==> src/rtl/addr_stream_sink.sv <==
// rtl/addr_stream_sink.sv - address/valid stream sink: issues memory reads, sums returned data, checks ordering
module addr_stream_sink #(
    parameter int ADDR_WIDTH = 7,
    parameter int DATA_WIDTH = 8,
    parameter int NUM_ADDR   = 100,
    parameter int ACC_WIDTH  = 16
) (
    input  logic                  clk,
    input  logic                  rst,
    input  logic                  start_i,
    input  logic [ADDR_WIDTH-1:0] addr_i,
    input  logic                  valid_i,
    output logic                  mem_rd_en_o,
    output logic [ADDR_WIDTH-1:0] mem_addr_o,
    input  logic [DATA_WIDTH-1:0] mem_rdata_i,
    output logic                  done_o,
    output logic                  busy_o,
    output logic [ACC_WIDTH-1:0]  sum_o,
    output logic                  sum_valid_o,
    output logic                  err_o
);

    localparam logic [1:0] S_IDLE  = 2'd0;
    localparam logic [1:0] S_RUN   = 2'd1;
    localparam logic [1:0] S_DRAIN = 2'd2;
    localparam logic [1:0] S_DONE  = 2'd3;

    localparam logic [ADDR_WIDTH-1:0] LAST_ADDR = ADDR_WIDTH'(NUM_ADDR - 1);
    localparam logic [ACC_WIDTH-1:0]  SUM_MAX   = '1;

    logic [1:0]            state;
    logic [ADDR_WIDTH-1:0] exp_addr;
    logic                  rd_pend;
    logic                  accept;
    logic [ACC_WIDTH:0]    sum_ext;

    // Only RUN consumes the stream; over-run addresses after the last one land in DRAIN/DONE/IDLE.
    assign accept      = (state == S_RUN) && valid_i;
    assign mem_rd_en_o = accept;
    assign mem_addr_o  = addr_i;
    assign done_o      = (state == S_DONE);
    assign busy_o      = (state == S_RUN) || (state == S_DRAIN);

    // One extra carry bit detects overflow so the sum saturates instead of wrapping.
    assign sum_ext = {1'b0, sum_o} + (ACC_WIDTH+1)'(mem_rdata_i);

    always_ff @(posedge clk) begin
        if (rst) begin
            state       <= S_IDLE;
            exp_addr    <= '0;
            rd_pend     <= 1'b0;
            sum_o       <= '0;
            sum_valid_o <= 1'b0;
            err_o       <= 1'b0;
        end else begin
            rd_pend <= accept;
            if (rd_pend) begin
                sum_o <= sum_ext[ACC_WIDTH] ? SUM_MAX : sum_ext[ACC_WIDTH-1:0];
            end
            case (state)
                S_IDLE: begin
                    if (start_i) begin
                        state       <= S_RUN;
                        sum_o       <= '0;
                        err_o       <= 1'b0;
                        sum_valid_o <= 1'b0;
                        exp_addr    <= '0;
                        rd_pend     <= 1'b0;
                    end
                end
                S_RUN: begin
                    if (valid_i) begin
                        if (addr_i != exp_addr) begin
                            err_o <= 1'b1;
                        end
                        exp_addr <= exp_addr + 1'b1;
                        if (exp_addr == LAST_ADDR) begin
                            state <= S_DRAIN;
                        end
                    end
                end
                S_DRAIN: begin
                    state <= S_DONE;
                end
                S_DONE: begin
                    state       <= S_IDLE;
                    sum_valid_o <= 1'b1;
                end
                default: begin
                    state <= S_IDLE;
                end
            endcase
        end
    end

endmodule

==> config.mk <==
export PLATFORM = asap7
export DESIGN_NAME = addr_stream_sink
export DESIGN_NICKNAME = d
export VERILOG_FILES = /design/src/rtl/addr_stream_sink.sv
export SDC_FILE = /design/constraint.sdc
export NUM_CORES = 1
export LEC_CHECK = 0
export BUFFER_PORTS_ARGS = -buffer_cell BUFx4_ASAP7_75t_R
export CAP_MARGIN = 20
export CORE_MARGIN = 1.2
export CORE_UTILIZATION = 57
export CORNER = BC
export CTS_BUF_LIST = BUFx4_ASAP7_75t_R
export DETAILED_ROUTE_END_ITERATION = 8
export GPL_ROUTABILITY_DRIVEN = 1
export HOLD_SLACK_MARGIN = 2.0
export PLACE_DENSITY = 0.82
export SYNTH_ARGS = -nofsm -noshare
export SYNTH_HDL_FRONTEND = slang
export SYNTH_SLANG_ARGS = --single-unit
export TNS_END_PERCENT = 50
==> constraint.sdc <==
# times in ps, capacitances in fF
create_clock -name clk -period 310 [get_ports clk]
set_input_delay 15.5 -clock clk [delete_from_list [all_inputs] [get_ports clk]]
set_output_delay 15.5 -clock clk [all_outputs]
set_load 5 [all_outputs]
==> PnR_summary.wiki, run 1 <==
{| class="wikitable"
! Metric !! Value
|-
| Result of the run || completed
|-
| Least-Margin Pin Slew || 80.5 ps
|-
| IO Port Bufs || 46
|-
| Minimum period implied by the final worst setup slack || 241 ps
|-
| Power share of the sequential group || 47.9%
|-
| Aggregate global-route resource usage || approximately 7.4%
|-
| M2 layer wirelength in the final routing || 221 um
|-
| Min-Delay Path Class || input pin to register
|-
| Busiest metal layer after global routing || M2
|-
| Unique cell type count in the Yosys netlist || 34
|-
| Total number of H-tree levels || 1
|-
| Die Area || 91.4 sq um
|-
| Vias in the first global route || 2073
|-
| Critical path required time || 352 ps
|-
| Number of diodes || 0
|-
| Cell area power density || about 9000 nW/um^2
|-
| Count of unresolved DRC violations after routing || 0
|-
| Weighted congestion reported at the end of routability-driven placement || 0.527
|-
| Horiz. Die Dim || 9.56 um
|-
| Total negative slack || 0 ps
|-
| Average via count per standard cell || 6.71
|-
| Startpoint type of the worst setup path || register
|-
| Height of the die || around 9.6 um
|-
| Count of nets after finishing || 300
|-
| Via count || ~2.2k
|-
| Final hold violation count || 0
|-
| Clock root cell || BUFx4_ASAP7_75t_R
|-
| Share of total power in the clock network || 21.9%
|-
| Wire length on M3 || roughly 250 um
|-
| DR WL M4 || ~44 um
|-
| Clock-pin slew of the registers on the worst-case setup and hold paths || 23 ps
|-
| Count of pins over their slew limit || 0
|-
| Net load switching power || 101 uW
|-
| Power share of the combinational group || 30.2%
|-
| Global routing M4 resource utilization || 1.96%
|-
| I/O Pins || 47
|-
| Clock sink total || 28
|-
| Capturing element type of the critical path || register
|-
| Average cell area after synthesis || 0.122 sq um
|-
| Count of final setup violators || 0
|-
| Cell Area, Synth || approximately 29 sq um
|-
| Standard-cell rows || 25
|-
| GR M2 Demand/Resource || 17.9%
|-
| Type of the worst setup path || register to register
|-
| RSZ-0062 raised after global routing || false
|-
| Final core area utilization || between 70% and 80%
|-
| Fmax || 4.16 GHz
|-
| P_int || 214 uW
|-
| Synthesis Warnings || 1
|-
| CTS Buf Count || 3
|-
| Fraction of M3 tracks used by global routing || between 10% and 20%
|-
| Maximum clock insertion buffer count || 2
|-
| Starting utilization of the core area || between 60% and 70%
|-
| Post-CTS Resized || 0
|-
| Share of cells above drive strength 1 || 45.9%
|-
| Crit path arrival time || 282 ps
|-
| First-pass GRT wire length || 889 um
|-
| Register bit count reported by yosys || 28
|-
| Detailed placer's ending HPWL || 435 um
|-
| Net count after synthesis || 259
|-
| TritonCTS clock tree || built
|-
| Drt pass-1 iters || 3
|-
| Worst rel slew slack || 74.8%
|-
| Grt total ovfl || 0
|-
| Post-Synthesis Cells || 239
|-
| Antenna Nets Post-Route || 0
|-
| Worst-skew pair later-pin latency || 42 ps
|-
| Number of filler instances in the final layout || 273
|-
| Proportion of synthesized chip area in sequential cells || 27.9%
|-
| Initial DRC count || 15
|-
| Max Fanout on Critical Path || 6
|-
| Largest net degree at the start of global routing || 18
|-
| Fraction of synthesis flops using an asynchronous set or reset pin || 0%
|-
| Max-cap check violation count || 0
|-
| Floorplan core area || 47.7 sq um
|-
| Pleak || roughly 24 nW
|-
| Final clock period utilization by the worst path || 77.6%
|-
| Fraction of power spent switching nets || 32.0%
|-
| Hold buffers post-CTS || 5
|-
| Final clock skew || around 2.5 ps
|-
| Most frequently used flop master after synthesis || DFFHQNx1_ASAP7_75t_R
|-
| Post-CTS Setup Inserts || 0
|-
| Detailed-route wire length || 539 um
|-
| Worst voltage drop across the vdd grid || 3070 uV
|-
| Wire length per cell || 1.64 um
|-
| Layout overhead on the synthesized area || 19.9%
|}
## power by group through the flow
stage	registers, mW	logic, mW	clock network, mW
3_3_place_gp	0.156	0.0934	0
3_5_place_dp	0.156	0.0937	0
2_1_floorplan	0.151	0.0753	0
6_report	0.151	0.0952	0.0688
4_1_cts	0.151	0.0953	0.0688
5_1_grt	0.151	0.0990	0.0718
## worst paths after layout
| kind | start | end | slack (ps) | depth (start not counted) |
|---|---|---|---|---|
| hold reg to reg | err_o | err_o | 44 | 2 |
| setup / recovery | sum_o[0] | sum_o[6] | 69 | 9 |
| hold / removal | valid_i | rd_pend | 2 | 3 |
| setup reg to reg | sum_o[0] | sum_o[6] | 69 | 9 |
## cell usage after synthesis (2+ instances only)
| cell type | instances | area (sq um) |
|---|---|---|
| MAJx2_ASAP7_75t_R | 3 | 0.394 |
| AOI22x1_ASAP7_75t_R | 2 | 0.292 |
| OAI21x1_ASAP7_75t_R | 9 | 1.05 |
| OR3x1_ASAP7_75t_R | 16 | 1.40 |
| AO221x1_ASAP7_75t_R | 2 | 0.292 |
| AOI21x1_ASAP7_75t_R | 14 | 1.63 |
| AO21x1_ASAP7_75t_R | 10 | 0.875 |
| XNOR2x2_ASAP7_75t_R | 17 | 2.73 |
| AO32x1_ASAP7_75t_R | 2 | 0.233 |
| OR2x2_ASAP7_75t_R | 6 | 0.525 |
| DFFHQNx1_ASAP7_75t_R | 28 | 8.16 |
| BUFx2_ASAP7_75t_R | 15 | 1.09 |
| NOR2x1_ASAP7_75t_R | 5 | 0.437 |
| AND2x2_ASAP7_75t_R | 10 | 0.875 |
| OA21x2_ASAP7_75t_R | 7 | 0.714 |
| OA211x2_ASAP7_75t_R | 19 | 2.22 |
| NAND2x1_ASAP7_75t_R | 12 | 1.05 |
| OR4x1_ASAP7_75t_R | 9 | 0.919 |
| AND3x1_ASAP7_75t_R | 5 | 0.437 |
| INVx1_ASAP7_75t_R | 30 | 1.31 |
| INVx2_ASAP7_75t_R | 5 | 0.292 |
## worst max-delay path: stages, from the launching register on
cell,delay [ps]
DFFHQNx1_ASAP7_75t_R,46
INVx1_ASAP7_75t_R,12
NAND2x1_ASAP7_75t_R,14
FAx1_ASAP7_75t_R,20
MAJx2_ASAP7_75t_R,26
OA211x2_ASAP7_75t_R,24
OA211x2_ASAP7_75t_R,26
OR2x2_ASAP7_75t_R,23
OR3x1_ASAP7_75t_R,22
OA211x2_ASAP7_75t_R,26
## sequential cells by signal, summed over array words and instances (netlist names)
register and cells:
sum_valid_o 1, sum_o 16, err_o 1, exp_addr 7, state 2, rd_pend 1
## cell families after synthesis
family,Yosys count,share of synthesized area [%]
and+or+nand+nor,70,23.2
adders and majority gates,4,2.05
AOI/OAI and AO/OA,68,27.1
DFF,28,27.9
buffers and inverters,50,9.23
xor gates and xnor gates,19,10.5
## per-layer routing
layer	part of all wire [%]	up-vias
M1	-	897
M2	41	1162
M3	46	117
M4	8.2	30
M5	4.8	0
M6	0	0
M7	0	-
## area by class of cell
type	count	area, sq um	share of cell area, %
multi-input cells	161	18.4	52.4
flip-flops and latches	28	8.16	23.3
repair buffers	51	5.06	14.4
inverters	35	1.60	4.58
well taps	50	1.46	4.16
clock buffers	3	0.306	0.874
clock inverters	1	0.0729	0.208
## cells in the final DEF, fill, tap and decap left out, types with 9 or more instances in the layout
master	synthesis	layout
AND2x2_ASAP7_75t_R	10	10
AO21x1_ASAP7_75t_R	10	10
AOI21x1_ASAP7_75t_R	14	14
BUFx4_ASAP7_75t_R	0	49
DFFHQNx1_ASAP7_75t_R	28	28
INVx1_ASAP7_75t_R	30	30
NAND2x1_ASAP7_75t_R	12	12
OA211x2_ASAP7_75t_R	19	19
OAI21x1_ASAP7_75t_R	9	9
OR3x1_ASAP7_75t_R	16	16
OR4x1_ASAP7_75t_R	9	9
XNOR2x2_ASAP7_75t_R	17	17
## metrics by stage
step	total power, mW	hold slack [ps]	worst slack (ps)	cells	cell area [sq um]
floorplan	0.227	15.0	56.8	239	29.2
detailed placement	0.250	35.1	65.4	320	34.3
CTS	0.315	2.39	69.6	329	35.0
finish	0.315	2.36	69.5	329	35.0
global route	0.322	2.45	59.3	329	35.0
global placement	0.250	35.0	70.2	320	34.3
Note: power is estimated with default switching activity, not from simulation.
==> run 2: changes to the inputs <==
--- a/config.mk
+++ b/config.mk
@@ -8,13 +8,13 @@
 export BUFFER_PORTS_ARGS = -buffer_cell BUFx4_ASAP7_75t_R
 export CAP_MARGIN = 20
 export CORE_MARGIN = 1.2
-export CORE_UTILIZATION = 57
+export CORE_UTILIZATION = 52
 export CORNER = BC
 export CTS_BUF_LIST = BUFx4_ASAP7_75t_R
 export DETAILED_ROUTE_END_ITERATION = 8
 export GPL_ROUTABILITY_DRIVEN = 1
 export HOLD_SLACK_MARGIN = 2.0
-export PLACE_DENSITY = 0.82
+export PLACE_DENSITY = 0.79
 export SYNTH_ARGS = -nofsm -noshare
 export SYNTH_HDL_FRONTEND = slang
 export SYNTH_SLANG_ARGS = --single-unit
==> constraint.sdc (replaced) <==
# times in ps, capacitances in fF
create_clock -name clk -period 195 [get_ports clk]
set_input_delay 9.75 -clock clk [delete_from_list [all_inputs] [get_ports clk]]
set_output_delay 9.75 -clock clk [all_outputs]
set_load 5 [all_outputs]
==> PnR_summary.wiki, run 2 (synthesis gave the netlist of run 1 again) <==
{| class="wikitable"
! Metric !! Value
|-
| Max-cap check violation count || 0
|-
| Wire length on M3 || ~270 um
|-
| Count of nets after finishing || 340
|-
| CP Buf/Inv Count || 1
|-
| Worst-skew pair later-pin latency || 41 ps
|-
| Horiz. Die Dim || 9.90 um
|-
| Least-Margin Pin Slew || 78.1 ps
|-
| Placed cell count || about 360
|-
| Type of the worst setup path || register to register
|-
| Area used by sequential logic in the layout || 8.18 sq um
|-
| Final WS setup || -31.5 ps
|-
| Min-Delay Path Class || input pin to register
|-
| Top library cells by usage in the layout, fill and taps aside || BUFx4_ASAP7_75t_R, BUFx3_ASAP7_75t_R, INVx1_ASAP7_75t_R
|-
| Violations in the final reports || negative setup slack
|-
| Weighted congestion reported at the end of routability-driven placement || 0.536
|-
| Average via count per standard cell || 6.35
|-
| First-pass GRT wire length || 939 um
|-
| Non-filler instance count after layout || 372
|-
| I/O Pins || 47
|-
| Capturing element type of the critical path || register
|-
| CTS Buf Count || 3
|-
| Startpoint type of the worst setup path || register
|-
| Starting utilization of the core area || a little over half
|-
| Count of final setup violators || 16
|-
| Aggregate global-route resource usage || under 10%
|-
| Initial DRC count || just over 60
|-
| Vias in the first global route || 2205
|-
| Cells traversed along the worst timing path || INVx2 > NAND2x1 > FAx1 > MAJx2 > OA211x2 > OA211x2 > OR2x6 > OR3x1 > OA211x2
|-
| Crit path arrival time || 267 ps
|-
| IO Port Bufs || 46
|-
| Clock sink total || 28
|-
| Grt total ovfl || 0
|-
| M2 layer wirelength in the final routing || between 200 and 250 um
|-
| Die Area || 97.9 sq um
|-
| Cell depth of the worst flop-to-flop path || 9
|-
| Clock root cell || BUFx4_ASAP7_75t_R
|-
| Pwr Total || around 510 uW
|-
| Worst rel slew slack || between 70 and 80%
|-
| Leading registers by flop count || sum_o x16, exp_addr x7, state x2
|-
| Critical path startpoint || sum_o[0]
|-
| Antenna Nets Post-Route || 0
|-
| HP Start || rst
|-
| Leading cell type in the layout, fill and taps excluded || BUFx4_ASAP7_75t_R
|-
| Count of unresolved DRC violations after routing || 0
|-
| Standard-cell rows || 27
|-
| Most flops, register || sum_o
|-
| Worst voltage drop across the vdd grid || between 4000 and 5000 uV
|-
| Via count || 2362
|-
| Combined area of the multi-input logic cells || 18.6 sq um
|-
| Pleak || roughly 29 nW
|-
| Layout overhead on the synthesized area || 33.2%
|-
| Detailed-route wire length || roughly 570 um
|-
| Flip-flop count of the largest register after layout || 16
|-
| Setup WS pre-CTS || -39.1 ps
|-
| Minimum period implied by the final worst setup slack || about 230 ps
|-
| DR WL M4 || 36 um
|-
| RSZ-0062 raised after global routing || true
|-
| Final hold violation count || 0
|-
| Final clock skew || 2.13 ps
|-
| Cell area power density || 13200 nW/um^2
|-
| TritonCTS clock tree || built
|-
| Crit-path max cell delay || 44 ps
|-
| Final clock period utilization by the worst path || 116%
|-
| Height of the die || just under 10 um
|-
| Result of the run || complete, but fails checks
|-
| Dominant cell type by count on the critical path || OA211x2_ASAP7_75t_R
|-
| Total number of H-tree levels || 1
|-
| Critical Path Stages || 9
|-
| Share of cells above drive strength 1 || 53.8%
|-
| Cell at the slowest stage of the critical path || DFFHQNx1_ASAP7_75t_R
|-
| Highest routed metal layer || M5
|-
| Fmax || around 4.4 GHz
|-
| Number of filler instances in the final layout || 299
|-
| Worst hold path stage count || 4
|-
| Number of diodes || 0
|-
| Floorplan core area || 54.3 sq um
|-
| Count of pins over their slew limit || 0
|-
| Worst path top cell family by delay || compound AO/OA/AOI/OAI gates
|-
| Largest net degree at the start of global routing || 18
|-
| Max Fanout on Critical Path || 6
|-
| Clock-pin slew of the registers on the worst-case setup and hold paths || 20 ps
|-
| Detailed placer's ending HPWL || 462 um
|-
| Drt pass-1 iters || 3
|-
| Critical path required time || 236 ps
|-
| Maximum clock insertion buffer count || 2
|-
| Wire length per cell || 1.53 um
|-
| Total negative slack || -352 ps
|-
| Launch instance of the worst register-to-register path || sum_o[0]
|}
run 2: changes by cell type in the layout (fill, tap and decap cells not counted):
cell | previous run | this run
DFFHQNx1_ASAP7_75t_R | 28 | 27
NAND2x2_ASAP7_75t_R | 0 | 1
BUFx2_ASAP7_75t_R | 5 | 6
INVx2_ASAP7_75t_R | 5 | 6
NOR3x2_ASAP7_75t_R | 1 | 2
OR2x2_ASAP7_75t_R | 6 | 5
INVx1_ASAP7_75t_R | 30 | 29
NOR3x1_ASAP7_75t_R | 1 | 0
BUFx3_ASAP7_75t_R | 0 | 38
DFFHQNx2_ASAP7_75t_R | 0 | 1
BUFx6f_ASAP7_75t_R | 0 | 1
NAND2x1_ASAP7_75t_R | 12 | 11
INVx3_ASAP7_75t_R | 1 | 0
OR2x6_ASAP7_75t_R | 1 | 2
run 2: layout make-up:
class                      count  share of cell area (%)
timing repair buffer          91                    22.1
clock buffer                   3                   0.787
multi-input combinational    161                    47.9
tap                           54                    4.05
inverter                      35                    4.16
sequential                    28                    21.0
run 2: stage by stage:
step | cell area, sq um | hold WS (ps) | utilization, %
after floorplan | 29.2 | 9.21 | -
after global placement | 37.5 | 29.6 | 69.1
after detailed placement | 37.5 | 29.7 | 69.1
after CTS | 38.7 | 2.33 | 71.2
after global routing | 38.9 | 2.91 | 71.6
final | 38.9 | 2.60 | 71.6
run 2: tightest hold or removal path: stages:
cell                 delay [ps]
BUFx2_ASAP7_75t_R            10
BUFx4_ASAP7_75t_R            18
AO221x1_ASAP7_75t_R          13
INVx1_ASAP7_75t_R             5
run 2: metal layers:
layer	up-vias	GRT usage (%)
M2	1237	16.5
M1	976	-
M6	0	0
M3	117	13.7
M7	-	0
M4	32	1.36
M5	0	2.86
run 2: timing repair:
action	CTS	global route
hold buffers	6	0
setup buffers	2	2
pin swaps	10	1
gates resized for setup	3	1
endpoints found under the setup margin	17	17
hold endpoints to repair	9	0
run 2: final timing paths:
kind / endpoint / slack, ps
min: exp_addr[3] / 3
max: sum_o[3] / -31
min reg2reg: err_o / 44
max reg2reg: sum_o[3] / -31
run 2: where the power goes:
group | internal, mW | leakage (nW) | switching (mW) | total, mW
logic | 0.0893 | 23.7 | 0.0885 | 0.178
registers | 0.227 | 4.65 | 0.00819 | 0.235
clock network | 0.0375 | 0.228 | 0.0625 | 0.100
total | 0.354 | 28.6 | 0.159 | 0.513
==> run 3: changes to the inputs <==
--- a/config.mk
+++ b/config.mk
@@ -6,7 +6,6 @@
 export NUM_CORES = 1
 export LEC_CHECK = 0
 export BUFFER_PORTS_ARGS = -buffer_cell BUFx4_ASAP7_75t_R
-export CAP_MARGIN = 20
 export CORE_MARGIN = 1.2
 export CORE_UTILIZATION = 52
 export CORNER = BC
@@ -15,6 +14,7 @@
 export GPL_ROUTABILITY_DRIVEN = 1
 export HOLD_SLACK_MARGIN = 2.0
 export PLACE_DENSITY = 0.79
+export SKIP_CTS_REPAIR_TIMING = 1
 export SYNTH_ARGS = -nofsm -noshare
 export SYNTH_HDL_FRONTEND = slang
 export SYNTH_SLANG_ARGS = --single-unit
==> PnR_summary.wiki, run 3 (synthesis gave the netlist of run 1 again) <==
{| class="wikitable"
! Metric !! Value
|-
| Fmax || 4.42 GHz
|-
| Wire length per cell || 1.52 um
|-
| DR WL M4 || 39 um
|-
| Final hold violation count || 0
|-
| Total number of H-tree levels || 1
|-
| Standard-cell rows || 27
|-
| First-pass GRT wire length || 915 um
|-
| Max Fanout on Critical Path || 6
|-
| Worst rel slew slack || 75.2%
|-
| Flip-flop count of the largest register after layout || 16
|-
| Horiz. Die Dim || approximately 10 um
|-
| Worst voltage drop across the vdd grid || 4560 uV
|-
| Max-cap check violation count || 0
|-
| Most flops, register || sum_o
|-
| Area after DPL || 37.5 sq um
|-
| Maximum clock insertion buffer count || 2
|-
| Floorplan core area || 54.3 sq um
|-
| Detailed placer's ending HPWL || approximately 460 um
|-
| Pleak || 28.6 nW
|-
| M2 layer wirelength in the final routing || 230 um
|-
| Starting utilization of the core area || 53.8%
|-
| Final clock period utilization by the worst path || 116%
|-
| TritonCTS clock tree || built
|-
| Leading registers by flop count || sum_o x16, exp_addr x7, state x2
|-
| Startpoint type of the worst setup path || register
|-
| Violations in the final reports || negative setup slack
|-
| Height of the die || 9.90 um
|-
| Final WS setup || -31.4 ps
|-
| Non-filler instance count after layout || 372
|-
| Capturing element type of the critical path || register
|-
| Crit path arrival time || 267 ps
|-
| Least-Margin Pin Slew || 79.5 ps
|-
| Detailed-route wire length || 567 um
|-
| Count of nets after finishing || 340
|-
| Via count || 2378
|-
| Clock sink total || 28
|-
| Vias in the first global route || 2162
|-
| Clock root cell || BUFx4_ASAP7_75t_R
|-
| Top library cells by usage in the layout, fill and taps aside || BUFx4_ASAP7_75t_R, BUFx3_ASAP7_75t_R, INVx1_ASAP7_75t_R
|-
| Grt total ovfl || 0
|-
| Cell area power density || about 13000 nW/um^2
|-
| Critical path required time || 236 ps
|-
| Type of the worst setup path || register to register
|-
| Count of unresolved DRC violations after routing || 0
|-
| Leading cell type in the layout, fill and taps excluded || BUFx4_ASAP7_75t_R
|-
| Worst-skew pair later-pin latency || about 41 ps
|-
| Share of cells above drive strength 1 || 53.8%
|-
| Clock-pin slew of the registers on the worst-case setup and hold paths || 20 ps
|-
| Final clock skew || 2.18 ps
|-
| Initial DRC count || 42
|-
| IO Port Bufs || 46
|-
| Wire length on M3 || 266 um
|-
| Pwr Total || 513 uW
|-
| RSZ-0062 raised after global routing || true
|-
| I/O Pins || 47
|-
| Placed cell count || 359
|-
| Die Area || 97.9 sq um
|-
| Drt pass-1 iters || 2
|-
| Result of the run || complete, but fails checks
|-
| Post-route cell area || 38.9 sq um
|-
| CTS Buf Count || 3
|-
| Layout overhead on the synthesized area || 33.2%
|-
| Average via count per standard cell || around 6.4
|-
| Weighted congestion reported at the end of routability-driven placement || 0.536
|-
| Antenna Nets Post-Route || 0
|-
| Number of diodes || 0
|-
| Aggregate global-route resource usage || 6.87%
|-
| Count of final setup violators || 16
|-
| Count of pins over their slew limit || 0
|-
| Min-Delay Path Class || input pin to register
|-
| Minimum period implied by the final worst setup slack || 226 ps
|-
| Largest net degree at the start of global routing || 18
|}
[run 3: critical path: stages (launching register included)]
cell and delay [ps]:
DFFHQNx1_ASAP7_75t_R 44, INVx2_ASAP7_75t_R 8, NAND2x1_ASAP7_75t_R 11, FAx1_ASAP7_75t_R 19, MAJx2_ASAP7_75t_R 25, OA211x2_ASAP7_75t_R 24, OA211x2_ASAP7_75t_R 27, OR2x6_ASAP7_75t_R 22
OR3x1_ASAP7_75t_R 20, OA211x2_ASAP7_75t_R 25
[run 3: power breakdown]
| group | internal [mW] | leakage (nW) | switching [mW] |
|---|---|---|---|
| clock | 0.0376 | 0.228 | 0.0628 |
| combinational | 0.0893 | 23.7 | 0.0885 |
| sequential | 0.227 | 4.65 | 0.00818 |
[run 3: layout make-up]
| type | instances | area [sq um] |
|---|---|---|
| repair buffers | 91 | 8.60 |
| flip-flops and latches | 28 | 8.18 |
| multi-input cells | 161 | 18.6 |
| fillers | 302 | 15.4 |
| inverters | 35 | 1.62 |
| well taps | 54 | 1.57 |
| clock buffers | 3 | 0.306 |
[run 3: routing by layer]
metal  up-vias  track usage, %  share of wire [%]
M2        1238            16.0                 41
M1         976               -                  -
M7           -               0                  0
M6           0               0                  0
M4          34            1.36                6.9
M3         130            13.3                 47
M5           0            2.73                5.5
[run 3: path summary, 6_finish.rpt]
path | slack (ps) | cells after the start | start | endpoint
max | -31 | 9 | sum_o[0] | sum_o[3]
min | 3 | 4 | rst | exp_addr[3]
max reg2reg | -31 | 9 | sum_o[0] | sum_o[3]
min reg2reg | 44 | 2 | err_o | err_o
[run 3: per-stage QoR]
stage	setup WS [ps]	utilization [%]	hold WS [ps]	TNS, ps
finish	-31.4	71.6	2.81	-349
global route	-37.6	71.6	2.92	-452
CTS	-34.7	69.6	-15.5	-407
detailed placement	-39.1	69.1	29.7	-465
global placement	-36.3	69.1	29.6	-433
floorplan	-48.1	-	9.21	-603
